**src/rtl/neuron_v3.sv**
```systemverilog
// rtl/neuron_v3.sv - streaming fixed-point neuron: saturating MAC, bias, round-half-even, clamp, optional ReLU
module neuron_v3 #(
    parameter int N   = 10,
    parameter int Q   = 9,
    parameter int G   = 4,
    parameter int ACT = 0
) (
    input  logic                clk,
    input  logic                rst,
    input  logic                in_valid,
    output logic                in_ready,
    input  logic                in_last,
    input  logic signed [N-1:0] w,
    input  logic signed [N-1:0] x,
    input  logic signed [N-1:0] b,
    output logic signed [N-1:0] out,
    output logic                out_valid,
    input  logic                out_ready,
    output logic                sat,
    output logic                ovf
);
    localparam int A = 2*N + G;
    localparam int R = A - Q + 1;
    localparam logic signed [R-1:0] MAXR = R'(2**(N-1) - 1);
    localparam logic signed [R-1:0] MINR = ~MAXR;
    localparam logic signed [N-1:0] MAXO = {1'b0, {(N-1){1'b1}}};
    localparam logic signed [N-1:0] MINO = {1'b1, {(N-1){1'b0}}};
    localparam logic [Q-1:0] HALF = {1'b1, {(Q-1){1'b0}}};

    typedef enum logic [1:0] {ACC, BIAS, RND, OUT} state_t;

    state_t                 state;
    logic signed [A-1:0]    acc;
    logic signed [N-1:0]    breg;
    logic signed [2*N-1:0]  prod;
    logic [A:0]             add_p;
    logic [A:0]             add_b;
    logic                   inc;
    logic signed [R-1:0]    rnd;
    logic signed [N-1:0]    res;
    logic                   res_sat;

    // Returns {clamped_flag, sum}; the sum is pinned to the signed limits instead of wrapping.
    function automatic logic [A:0] sadd(input logic [A-1:0] a, input logic [A-1:0] c);
        logic [A:0] s;
        s = {a[A-1], a} + {c[A-1], c};
        if (s[A] != s[A-1])
            return {1'b1, s[A], {(A-1){~s[A]}}};
        return {1'b0, s[A-1:0]};
    endfunction

    assign in_ready = (state == ACC);

    always_comb begin
        prod  = (2*N)'(w) * (2*N)'(x);
        add_p = sadd(acc, {{G{prod[2*N-1]}}, prod});
        add_b = sadd(acc, {{(A-N-Q){breg[N-1]}}, breg, {Q{1'b0}}});
        inc   = (acc[Q-1:0] > HALF) || ((acc[Q-1:0] == HALF) && acc[Q]);
        rnd   = $signed({acc[A-1], acc[A-1:Q]}) + $signed({{(R-1){1'b0}}, inc});
        res_sat = 1'b0;
        if (rnd > MAXR) begin
            res     = MAXO;
            res_sat = 1'b1;
        end else if (rnd < MINR) begin
            res     = MINO;
            res_sat = 1'b1;
        end else begin
            res = rnd[N-1:0];
        end
        if (ACT == 1 && res[N-1])
            res = '0;
    end

    always_ff @(posedge clk or posedge rst) begin
        if (rst) begin
            state     <= ACC;
            acc       <= '0;
            breg      <= '0;
            out       <= '0;
            out_valid <= 1'b0;
            sat       <= 1'b0;
            ovf       <= 1'b0;
        end else begin
            case (state)
                ACC: if (in_valid) begin
                    acc <= add_p[A-1:0];
                    ovf <= ovf | add_p[A];
                    if (in_last) begin
                        breg  <= b;
                        state <= BIAS;
                    end
                end
                BIAS: begin
                    acc   <= add_b[A-1:0];
                    ovf   <= ovf | add_b[A];
                    state <= RND;
                end
                RND: begin
                    out       <= res;
                    sat       <= res_sat;
                    out_valid <= 1'b1;
                    state     <= OUT;
                end
                OUT: if (out_ready) begin
                    out_valid <= 1'b0;
                    acc       <= '0;
                    ovf       <= 1'b0;
                    state     <= ACC;
                end
                default: state <= ACC;
            endcase
        end
    end
endmodule
```
**config.mk**
```make
export PLATFORM = asap7
export DESIGN_NAME = neuron_v3
export DESIGN_NICKNAME = d
export VERILOG_FILES = /design/src/rtl/neuron_v3.sv
export SDC_FILE = /design/constraint.sdc
export NUM_CORES = 1
export LEC_CHECK = 0
export BUFFER_PORTS_ARGS = -buffer_cell BUFx2_ASAP7_75t_R
export CORE_MARGIN = 1
export CORE_UTILIZATION = 40
export CORNER = BC
export DETAILED_ROUTE_END_ITERATION = 16
export MAX_ROUTING_LAYER = M5
export PLACE_DENSITY = 0.63
export SLEW_MARGIN = 20
export SYNTH_ARGS = -nofsm -noshare
export SYNTH_HDL_FRONTEND = slang
export SYNTH_SLANG_ARGS = --single-unit
```
**constraint.sdc**
```tcl
# times in ps, capacitances in fF
create_clock -name clk -period 1265 [get_ports clk]
set_input_delay 316.25 -clock clk [delete_from_list [all_inputs] [get_ports clk]]
set_output_delay 316.25 -clock clk [all_outputs]
set_load 5 [all_outputs]
```
==> reports/results.tsv, run 1 <==
metric	value	unit
status	complete, no violations	
cts bufs inserted	5	
crit path DAT	1051	ps
yosys warns	1	
Mean Syn Cell Area	0.1220	sq um
ANT nets after route	0	
Root Buffer	BUFx4	
Max Cap Viol	0	
Fillers	1619	
final worst setup slack	245.3	ps
RSZ-0062 raised after global routing	false	
port bufs	48	
share of layout cells above drive strength 1	39.41	%
cts repair resizes	0	
worst reg-to-reg path cell count	15	
hold crit path type	flop to flop	
Crit Path Class	input port to flop	
die area	387.7	sq um
count of pins over their slew limit	0	
Total GRT Usage	10.08	%
Post-synth top flop	DFFASRHQNx1	
Rel. slew slack	36.65	%
I/O pin cnt	49	
Max clock buf depth	2	
final hold violations	0	
Final period util	80.61	%
Max H-tree Level	2	
# diodes	0	
via count	8300	
die extent in y	19.69	um
Rows	65	
Worst-path clk slew	19	ps
vias in the first global route	7755	
1st-iter DRT viols	314	
synthesis-to-layout area growth	5.089	%
Unique masters post-synth	47	
flops & latches, synth	49	
Vias/cell	6.854	
first-pass GRT wire length	3.936	mm
DRC	0	
Post-CTS Setup Repair Bufs	0	
routability congestion estimate	0.6115	
worst r2r dst	acc[14]	
Cells after Synth	1026	
CTS Sinks	49	
M2 wire length	1.054	mm
Clock Skew	3.575	ps
total grt overflow	0	
CTS tree	built	
Fmax	980.6	MHz
hold path startpoint	out[1]	
WP data required	1296	ps
Avg WL per Cell	1.964	um
WL M3	1.133	mm
Finish-stage setup viols	0	
Hold Path Cell Cnt	1	
Final Cell Area	131.6	sq um
worst r2r src	acc[21]	
Worst Hold Path EP	out[1]	
chip width	19.69	um
Core Area	309.9	sq um
cts hold-fix bufs	0	
M4 Wirelength	169	um
Clock Latency Late Sink	44	ps
largest net degree at the start of global routing	50	
mapped cell area	125.2	sq um
Initial Utilization	40.40	%
setup TNS	0	ps
Worst Path Max Fanout	22	
sequential element share of the synthesized area	14.84	%
CP endpoint kind	flop	
Async SR Flop Fraction	100.0	%
startpoint types	input port	
Detailed Routing Iterations Pass 1	4	
DP Area	130.5	sq um
min cycle time layout	1020	ps
HPWL after detailed placement	2.034	mm
final net count	1229	
setup slack at placement	201.7	ps
worst slew pin tran	202.7	ps
Worst R2R Setup Slack	647	ps
DRT Wirelength	2.378	mm
==> state kept, by name, indices dropped and copies added (netlist names) <==
signal     cells
state          2
acc           24
breg          10
out_valid      1
sat            1
out           10
ovf            1
==> worst max path at each step <==
| stage | start | endpoint | slack (ps) |
|---|---|---|---|
| 5_1_grt | x[1] | acc[14] | 218 |
| 4_1_cts | x[1] | acc[5] | 247 |
| 3_5_place_dp | x[1] | acc[5] | 202 |
| 2_1_floorplan | x[3] | acc[17] | 337 |
| 3_3_place_gp | x[1] | acc[14] | 211 |
| 6_report | x[1] | acc[15] | 245 |
==> Yosys cell counts (all sizes together), types with 4 or more instances <==
master     instances  area [sq um]
AO32               4        0.4666
AOI221             5         1.021
MAJ               26         3.412
OAI21              9         1.050
NAND2             65         5.745
AO21              17         1.502
OR3               32         2.814
AND3              28         2.581
DFFASRHQN         49         18.57
FA               114         23.27
AOI21             16         1.866
AO31               5         1.166
OR4                6        0.6124
AND2             117         10.24
AO22               8         1.050
OA211              7        0.8165
AND4              12         1.225
OA33               5        0.7290
XNOR2             71         11.42
AOI22              6        0.8748
AOI211             5        0.8748
XOR2              45         7.232
OR2               19         1.662
OA21              60         6.124
BUF               50         4.126
NOR2              34         2.974
AO221              4        0.5978
INV              190         8.340
==> area by class of cell <==
| class | count | area (sq um) | area share (%) |
|---|---|---|---|
| Inverter | 190 | 8.340 | 6.339 |
| Clock buffer | 7 | 0.9185 | 0.6982 |
| Clock inverter | 1 | 0.1021 | 0.07758 |
| Sequential cell | 49 | 18.57 | 14.12 |
| Multi-Input combinational cell | 736 | 94.10 | 71.53 |
| Timing Repair Buffer | 49 | 3.587 | 2.726 |
| Tie cell | 49 | 2.143 | 1.629 |
| Tap cell | 130 | 3.791 | 2.882 |
==> layer usage <==
metal	track usage (%)	vias to the layer above	part of all wire [%]
M1	-	3046	-
M2	20.87	4831	44
M3	14.99	409	48
M4	0.8190	14	7.1
M5	0.8767	0	0.84
M6	-	0	0
M7	-	-	0
==> layout by cell type (no fill, tap or decap), types with 5 or more instances in the layout <==
| master | synthesis | final |
|---|---|---|
| FAx1 | 114 | 114 |
| OAI21x1 | 9 | 9 |
| BUFx4 | 0 | 5 |
| NAND2x1 | 64 | 64 |
| XNOR2x2 | 69 | 69 |
| AND2x2 | 117 | 117 |
| OR2x2 | 19 | 19 |
| AND3x1 | 26 | 26 |
| BUFx2 | 41 | 48 |
| AO21x1 | 16 | 16 |
| XOR2x2 | 44 | 44 |
| MAJx2 | 26 | 26 |
| OR4x1 | 6 | 6 |
| AOI221x1 | 5 | 5 |
| OR3x1 | 31 | 31 |
| TIEHIx1 | 1 | 49 |
| AO22x1 | 8 | 8 |
| OA211x2 | 7 | 7 |
| AND4x1 | 12 | 12 |
| AOI211x1 | 5 | 5 |
| AO31x2 | 5 | 5 |
| INVx1 | 189 | 189 |
| AOI22x1 | 6 | 6 |
| OA33x2 | 5 | 5 |
| NOR2x1 | 34 | 34 |
| AOI21x1 | 16 | 16 |
| OA21x2 | 60 | 60 |
| DFFASRHQNx1 | 49 | 49 |
==> metrics by stage <==
stage	hold WS (ps)	std cells	utilization (%)
final	38.69	1211	42.45
after global routing	40.47	1211	42.45
after CTS	38.69	1211	42.45
after detailed placement	38.64	1203	42.12
after global placement	38.64	1203	42.12
after floorplan	37.25	1074	-
==> worst max-delay path: stages <==
cell and delay [ps]:
BUFx2 26, XNOR2x2 31, XNOR2x2 26, NAND2x1 33, FAx1 42, INVx1 55
FAx1 133, INVx1 41, XNOR2x2 34, FAx1 75, OA22x2 38, AOI21x1 14
INVx1 9, OR4x1 29, AOI21x1 13, OA21x2 20, OA21x2 19, OA31x2 42
AO22x1 25, OA21x2 15
==> logic make-up after synthesis <==
| family | share of synthesized area [%] |
|---|---|
| AND/OR/NAND/NOR | 22.59 |
| buffers and inverters | 9.958 |
| AO/OA/AOI/OAI | 16.36 |
| adder cells (fa/ha/maj) | 21.31 |
| XOR/XNOR | 14.90 |
| flip-flops | 14.84 |
| other | 0.03494 |
Power of run 1 is not shown: default switching activity piles up to over one toggle a cycle in this logic, so the estimate is an artifact.
==> run 2: changes to the inputs <==
--- a/config.mk
+++ b/config.mk
@@ -5,6 +5,7 @@
 export SDC_FILE = /design/constraint.sdc
 export NUM_CORES = 1
 export LEC_CHECK = 0
+export ABC_AREA = 1
 export BUFFER_PORTS_ARGS = -buffer_cell BUFx2_ASAP7_75t_R
 export CORE_MARGIN = 1
 export CORE_UTILIZATION = 40
==> constraint.sdc (replaced) <==
# times in ps, capacitances in fF
create_clock -name clk -period 976 [get_ports clk]
set_input_delay 244 -clock clk [delete_from_list [all_inputs] [get_ports clk]]
set_output_delay 244 -clock clk [all_outputs]
set_load 5 [all_outputs]
==> run 2 against run 1 <==
Net effect:
- routed wire length decreased by 3.3%
- via count about the same
- first-iteration DRC count decreased by 49%
- synthesized cell count increased by 6.4%
- utilization increased by 0.27 points
- critical path depth increased by 3
- die area increased by 3.0%
- hold slack improved by 1.5 ps
- largest cell class unchanged
- worst setup slack got worse by 160 ps
- critical endpoint is now acc[1]
- sequential share of layout area decreased by 0.51 points
==> reports/results.tsv, run 2 <==
metric	value	unit	change
status	complete, no violations		unchanged
M2 wire length	860	um	was 1.054 mm
Root Buffer	BUFx4		unchanged
max reg flops	24		unchanged
Max Used Layer	M5		unchanged
I/O pin cnt	49		unchanged
WP data required	1008	ps	was 1296 ps
Avg WL per Cell	1.786	um	was 1.964 um
port bufs	48		unchanged
Initial Utilization	40.48	%	was 40.40%
cts bufs inserted	5		unchanged
total grt overflow	0		unchanged
share of layout cells above drive strength 1	29.76	%	was 39.41%
routability congestion estimate	0.6326		was 0.6115
CP endpoint kind	flop		unchanged
Vias/cell	6.442		was 6.854
commonest non-fill, non-tap cells in the layout	INVx1 (214), FAx1 (114), AND2x2 (111)		was INVx1 (189), AND2x2 (117), FAx1 (114)
commonest non-fill, non-tap cell in the layout	INVx1		unchanged
final hold violations	0		unchanged
RSZ-0062 raised after global routing	false		unchanged
Rel. slew slack	39.01	%	was 36.65%
top-area cell type share of the netlist area	18.00	%	was 18.59%
die extent in y	19.98	um	was 19.69 um
Rows	66		was 65
sequential element share of the synthesized area	14.36	%	was 14.84%
Async SR Flop Fraction	100.0	%	unchanged
largest registers	acc (24), breg (10), out (10)		unchanged
Max clock buf depth	2		unchanged
Unique masters post-synth	42		was 47
HPWL after detailed placement	1.976	mm	was 2.034 mm
count of pins over their slew limit	0		unchanged
Core Area	319.5	sq um	was 309.9 sq um
die area	399.2	sq um	was 387.7 sq um
M4 Wirelength	104	um	was 169 um
WL M3	1.288	mm	was 1.133 mm
flops & latches, synth	49		unchanged
# diodes	0		unchanged
largest net degree at the start of global routing	50		unchanged
largest family of logic cells by synthesized area	simple AND/OR/NAND/NOR gates		unchanged
synthesis-to-layout area growth	5.536	%	was 5.089%
min cycle time layout	892.8	ps	
Fmax	1120	MHz	
Clock Skew	3.779	ps	was 3.575 ps
mapped cell area	129.3	sq um	was 125.2 sq um
Clock Latency Late Sink	45	ps	was 44 ps
Worst-path clk slew	20	ps	was 19 ps
final net count	1304		was 1,229
first-pass GRT wire length	3.857	mm	was 3.936 mm
Detailed Routing Iterations Pass 1	2		was 4
cts hold-fix bufs	0		unchanged
chip width	19.98	um	was 19.69 um
1st-iter DRT viols	161		was 314
Worst Path Max Fanout	17		was 22
compound-gate portion of the synthesized area	18.47	%	was 16.36%
Final period util	91.48	%	
Post-CTS Setup Repair Bufs	0		unchanged
adder-cell share of the synthesized area	18.30	%	was 21.31%
XOR/XNOR Fraction of Synth Area	14.41	%	was 14.90%
post-synthesis simple-gate area fraction	24.08	%	was 22.59%
crit path DAT	924	ps	was 1051 ps
top cells by area, synth	FAx1 (18%), DFFASRHQNx1 (14%), XOR2x2 (11%), AND2x2 (7.5%), INVx1 (7.2%)		was FAx1 (19%), DFFASRHQNx1 (15%), XNOR2x2 (8.8%), AND2x2 (8.2%), INVx1 (6.6%)
CTS tree	built		unchanged
cell taking the most area after synthesis	FAx1		unchanged
Synth top cells by count	INVx1 (214), FAx1 (114), AND2x2 (111)		was INVx1 (189), AND2x2 (117), FAx1 (114)
startpoint types	input port		unchanged
worst slew pin tran	195.2	ps	was 202.7 ps
Total GRT Usage	9.314	%	was 10.08%
ANT nets after route	0		unchanged
Largest Register	acc		unchanged
vias in the first global route	8158		was 7,755
Post-synth top flop	DFFASRHQNx1		unchanged
Mean Syn Cell Area	0.1184	sq um	was 0.1220 sq um
hold crit path type	flop to flop		unchanged
cts repair resizes	0		unchanged
most frequent cell after synthesis	INVx1		unchanged
Max H-tree Level	2		unchanged
CTS Sinks	49		unchanged
DRC	0		unchanged
setup TNS	0	ps	unchanged
via count	8297		was 8,300
Crit Path Class	input port to flop		unchanged
yosys warns	1		unchanged
Finish-stage setup viols	0		unchanged
DRT Wirelength	2.300	mm	was 2.378 mm
Max Cap Viol	0		unchanged
Cells after Synth	1092		was 1,026
[run 2: changes by cell type in the layout (fill, tap and decap cells not counted), moves of 30 or more]
cell,delta
XOR2x2,+47
OR3x1,-30
OA21x2,-33
OAI21x1,+40
XNOR2x2,-46
NOR2x1,+52
AOI21x1,+53
[run 2: final cells by class]
class                      instances  area [sq um]
tie                               49         2.143
sequential                        49         18.57
tap                              132         3.849
multi-input combinational        779         97.32
fill                            1631         183.0
clock buffer                       8         1.094
inverter                         221         9.812
timing repair buffer              50         3.674
[run 2: cells by family after synthesis]
group	count (synthesis)
AO/OA/AOI/OAI	210
other	1
buffers and inverters	263
XOR/XNOR	116
adder cells (fa/ha/maj)	117
flip-flops	49
AND/OR/NAND/NOR	336
[run 2: worst paths after layout]
kind | startpoint | to | slack [ps] | depth (start not counted)
worst max-delay path | w[9] | acc[1] | 83 | 23
worst min-delay path | out[3] | out[3] | 40 | 1
worst min register to register | out[3] | out[3] | 40 | 1
worst max register to register | acc[9] | acc[1] | 431 | 20
max in group asynchronous | rst | state[0] | 716 | 3
min in group asynchronous | rst | breg[2] | 231 | 3
[run 2: per-stage QoR]
step	instance area [sq um]	instances	setup slack, ps	util (%)	hold slack (ps)
final	136.5	1288	83.18	42.72	40.22
after global routing	136.5	1288	55.51	42.72	41.55
after CTS	136.5	1288	83.22	42.72	40.24
after detailed placement	135.4	1280	36.36	42.37	39.80
after global placement	135.4	1280	53.99	42.37	39.56
after floorplan	131.4	1140	113.2	-	38.25
[run 2: critical path, stage by stage]
cell and delay (ps):
BUFx2 31, NAND2x1 33, XOR2x2 33, XOR2x2 34, FAx1 86, INVx1 48
FAx1 62, FAx1 41, INVx1 16, FAx1 50, XOR2x2 37, AND2x2 17
AND2x2 14, INVx1 6, OAI21x1 17, INVx1 12, NOR3x1 11, OAI21x1 9
NAND2x1 17, INVx2 24, AOI21x1 38, OAI21x1 18, AOI21x1 11
[run 2: layer usage]
metal,GRT usage (%),vias to the layer above
M7,-,-
M6,-,0
M5,1.148,0
M4,0.8686,41
M3,16.15,288
M2,16.15,4834
M1,-,3134
Power of run 2 is left out for the same reason.
==> run 3: changes to the inputs <==
==> constraint.sdc (replaced) <==
# times in ps, capacitances in fF
create_clock -name clk -period 1100 [get_ports clk]
set_input_delay 275 -clock clk [delete_from_list [all_inputs] [get_ports clk]]
set_output_delay 275 -clock clk [all_outputs]
set_load 5 [all_outputs]
==> run 3 against run 2 <==
Net effect:
- critical path depth did not move
- first-iteration DRC count rose by 30%
- sequential share of layout area hardly changed
- utilization decreased by 0.13 points
- highest routed layer unchanged
==> reports/results.tsv, run 3 (synthesis results as in run 2) <==
metric	value	unit	change
status	complete, no violations		unchanged
synthesis-to-layout area growth	5.209	%	was 5.536%
port bufs	48		unchanged
Max H-tree Level	2		unchanged
cts hold-fix bufs	0		unchanged
M4 Wirelength	87	um	was 104 um
Detailed Routing Iterations Pass 1	3		was 2
Finish-stage setup viols	0		unchanged
max reg flops	24		unchanged
CTS Sinks	49		unchanged
total grt overflow	0		unchanged
Final Util	42.58	%	was 42.72%
startpoint types	input port		unchanged
die extent in y	19.98	um	unchanged
Avg WL per Cell	1.751	um	was 1.786 um
Post-CTS Setup Repair Bufs	0		unchanged
crit path DAT	973	ps	was 924 ps
count of pins over their slew limit	0		unchanged
DRT Wirelength	2.254	mm	was 2.300 mm
share of layout cells above drive strength 1	29.70	%	was 29.76%
Initial Utilization	40.48	%	unchanged
Worst-path clk slew	24	ps	was 20 ps
Crit Path Class	input port to flop		unchanged
largest registers	acc (24), breg (10), out (10)		unchanged
Fillers	1661		was 1,631
via count	8153		was 8,297
Max clock buf depth	2		unchanged
CP endpoint kind	flop		unchanged
cts repair resizes	0		unchanged
cts bufs inserted	5		unchanged
Rows	66		unchanged
Root Buffer	BUFx4		unchanged
Vias/cell	6.335		was 6.442
HPWL after detailed placement	1.967	mm	was 1.976 mm
Sequential Area	18.57	sq um	unchanged
Fmax	1064	MHz	
WL M3	1.250	mm	was 1.288 mm
RSZ-0062 raised after global routing	false		unchanged
Final period util	85.47	%	
Worst Path Max Fanout	18		was 17
chip width	19.98	um	unchanged
worst r2r src	acc[9]		unchanged
I/O pin cnt	49		unchanged
DRC	0		unchanged
first-pass GRT wire length	3.854	mm	was 3.857 mm
commonest non-fill, non-tap cell in the layout	INVx1		unchanged
vias in the first global route	8338		was 8,158
worst slew pin tran	195.7	ps	was 195.2 ps
final net count	1303		was 1,304
# diodes	0		unchanged
Clock Skew	3.730	ps	was 3.779 ps
largest net degree at the start of global routing	50		unchanged
Largest Register	acc		unchanged
die area	399.2	sq um	unchanged
Max Cap Viol	0		unchanged
hold crit path type	flop to flop		unchanged
crit path from	w[9]		unchanged
Core Area	319.5	sq um	unchanged
min cycle time layout	940.1	ps	
commonest non-fill, non-tap cells in the layout	INVx1 (214), FAx1 (114), AND2x2 (111)		unchanged
ANT nets after route	0		unchanged
hold path startpoint	out_valid		was out[3]
Hold Slack	39.84	ps	was 40.22 ps
CTS tree	built		unchanged
setup TNS	0	ps	unchanged
Multi-input gate area	97.32	sq um	unchanged
routability congestion estimate	0.6164		was 0.6326
1st-iter DRT viols	209		was 161
final hold violations	0		unchanged
WP data required	1133	ps	was 1008 ps
Clock Latency Late Sink	46	ps	was 45 ps
Rel. slew slack	38.84	%	was 39.01%
Total GRT Usage	9.268	%	was 9.314%
M2 wire length	867	um	was 860 um
[run 3: cell types whose count changed in the layout (fill, tap and decap cells not counted), sizes merged]
cell | previous run | this run
BUF | 58 | 55
INV | 221 | 223
[run 3: layout make-up]
cell class	instances	share of cell area (%)
clock buffers	6	0.4287
multi-input cells	779	71.54
inverters	221	7.213
clock inverters	2	0.1286
well taps	132	2.829
flip-flops and latches	49	13.65
tie cells	49	1.575
repair buffers	49	2.636
[run 3: path summary, 6_finish.rpt]
kind | endpoint | cells past startpoint | slack [ps]
max | acc[1] | 23 | 160
min | out_valid | 1 | 40
max reg2reg | acc[3] | 20 | 548
min reg2reg | out_valid | 1 | 40
max in group asynchronous | acc[19] | 3 | 811
min in group asynchronous | out[1] | 3 | 259
[run 3: routing by layer]
metal / global-route usage [%] / part of all wire [%] / vias to the layer above
M7: - / 0 / -
M6: - / 0 / 0
M5: 1.228 / 2.2 / 0
M4: 0.7045 / 3.9 / 43
M3: 16.03 / 55 / 255
M2: 16.21 / 38 / 4725
M1: - / - / 3130
[run 3: stage by stage]
stage | area (sq um) | cells | setup WS (ps)
after floorplan | 131.4 | 1140 | 206.2
after global placement | 135.3 | 1279 | 128.6
after detailed placement | 135.3 | 1279 | 114.8
after CTS | 136.0 | 1287 | 162.1
after global routing | 136.0 | 1287 | 130.2
final | 136.0 | 1287 | 159.9
[run 3: critical path: stages]
cell and delay, ps:
BUFx2 32, NAND2x1 33, XOR2x2 33, XOR2x2 34, FAx1 86, INVx1 49, FAx1 61, FAx1 40
INVx1 16, FAx1 50, XOR2x2 38, AND2x2 16, AND2x2 14, INVx1 6, OAI21x1 17, INVx1 12
NOR3x1 12, OAI21x1 9, NAND2x1 17, INVx2 32, AOI21x1 42, OAI21x1 17, AOI21x1 11
Power of run 3 is left out for the same reason.
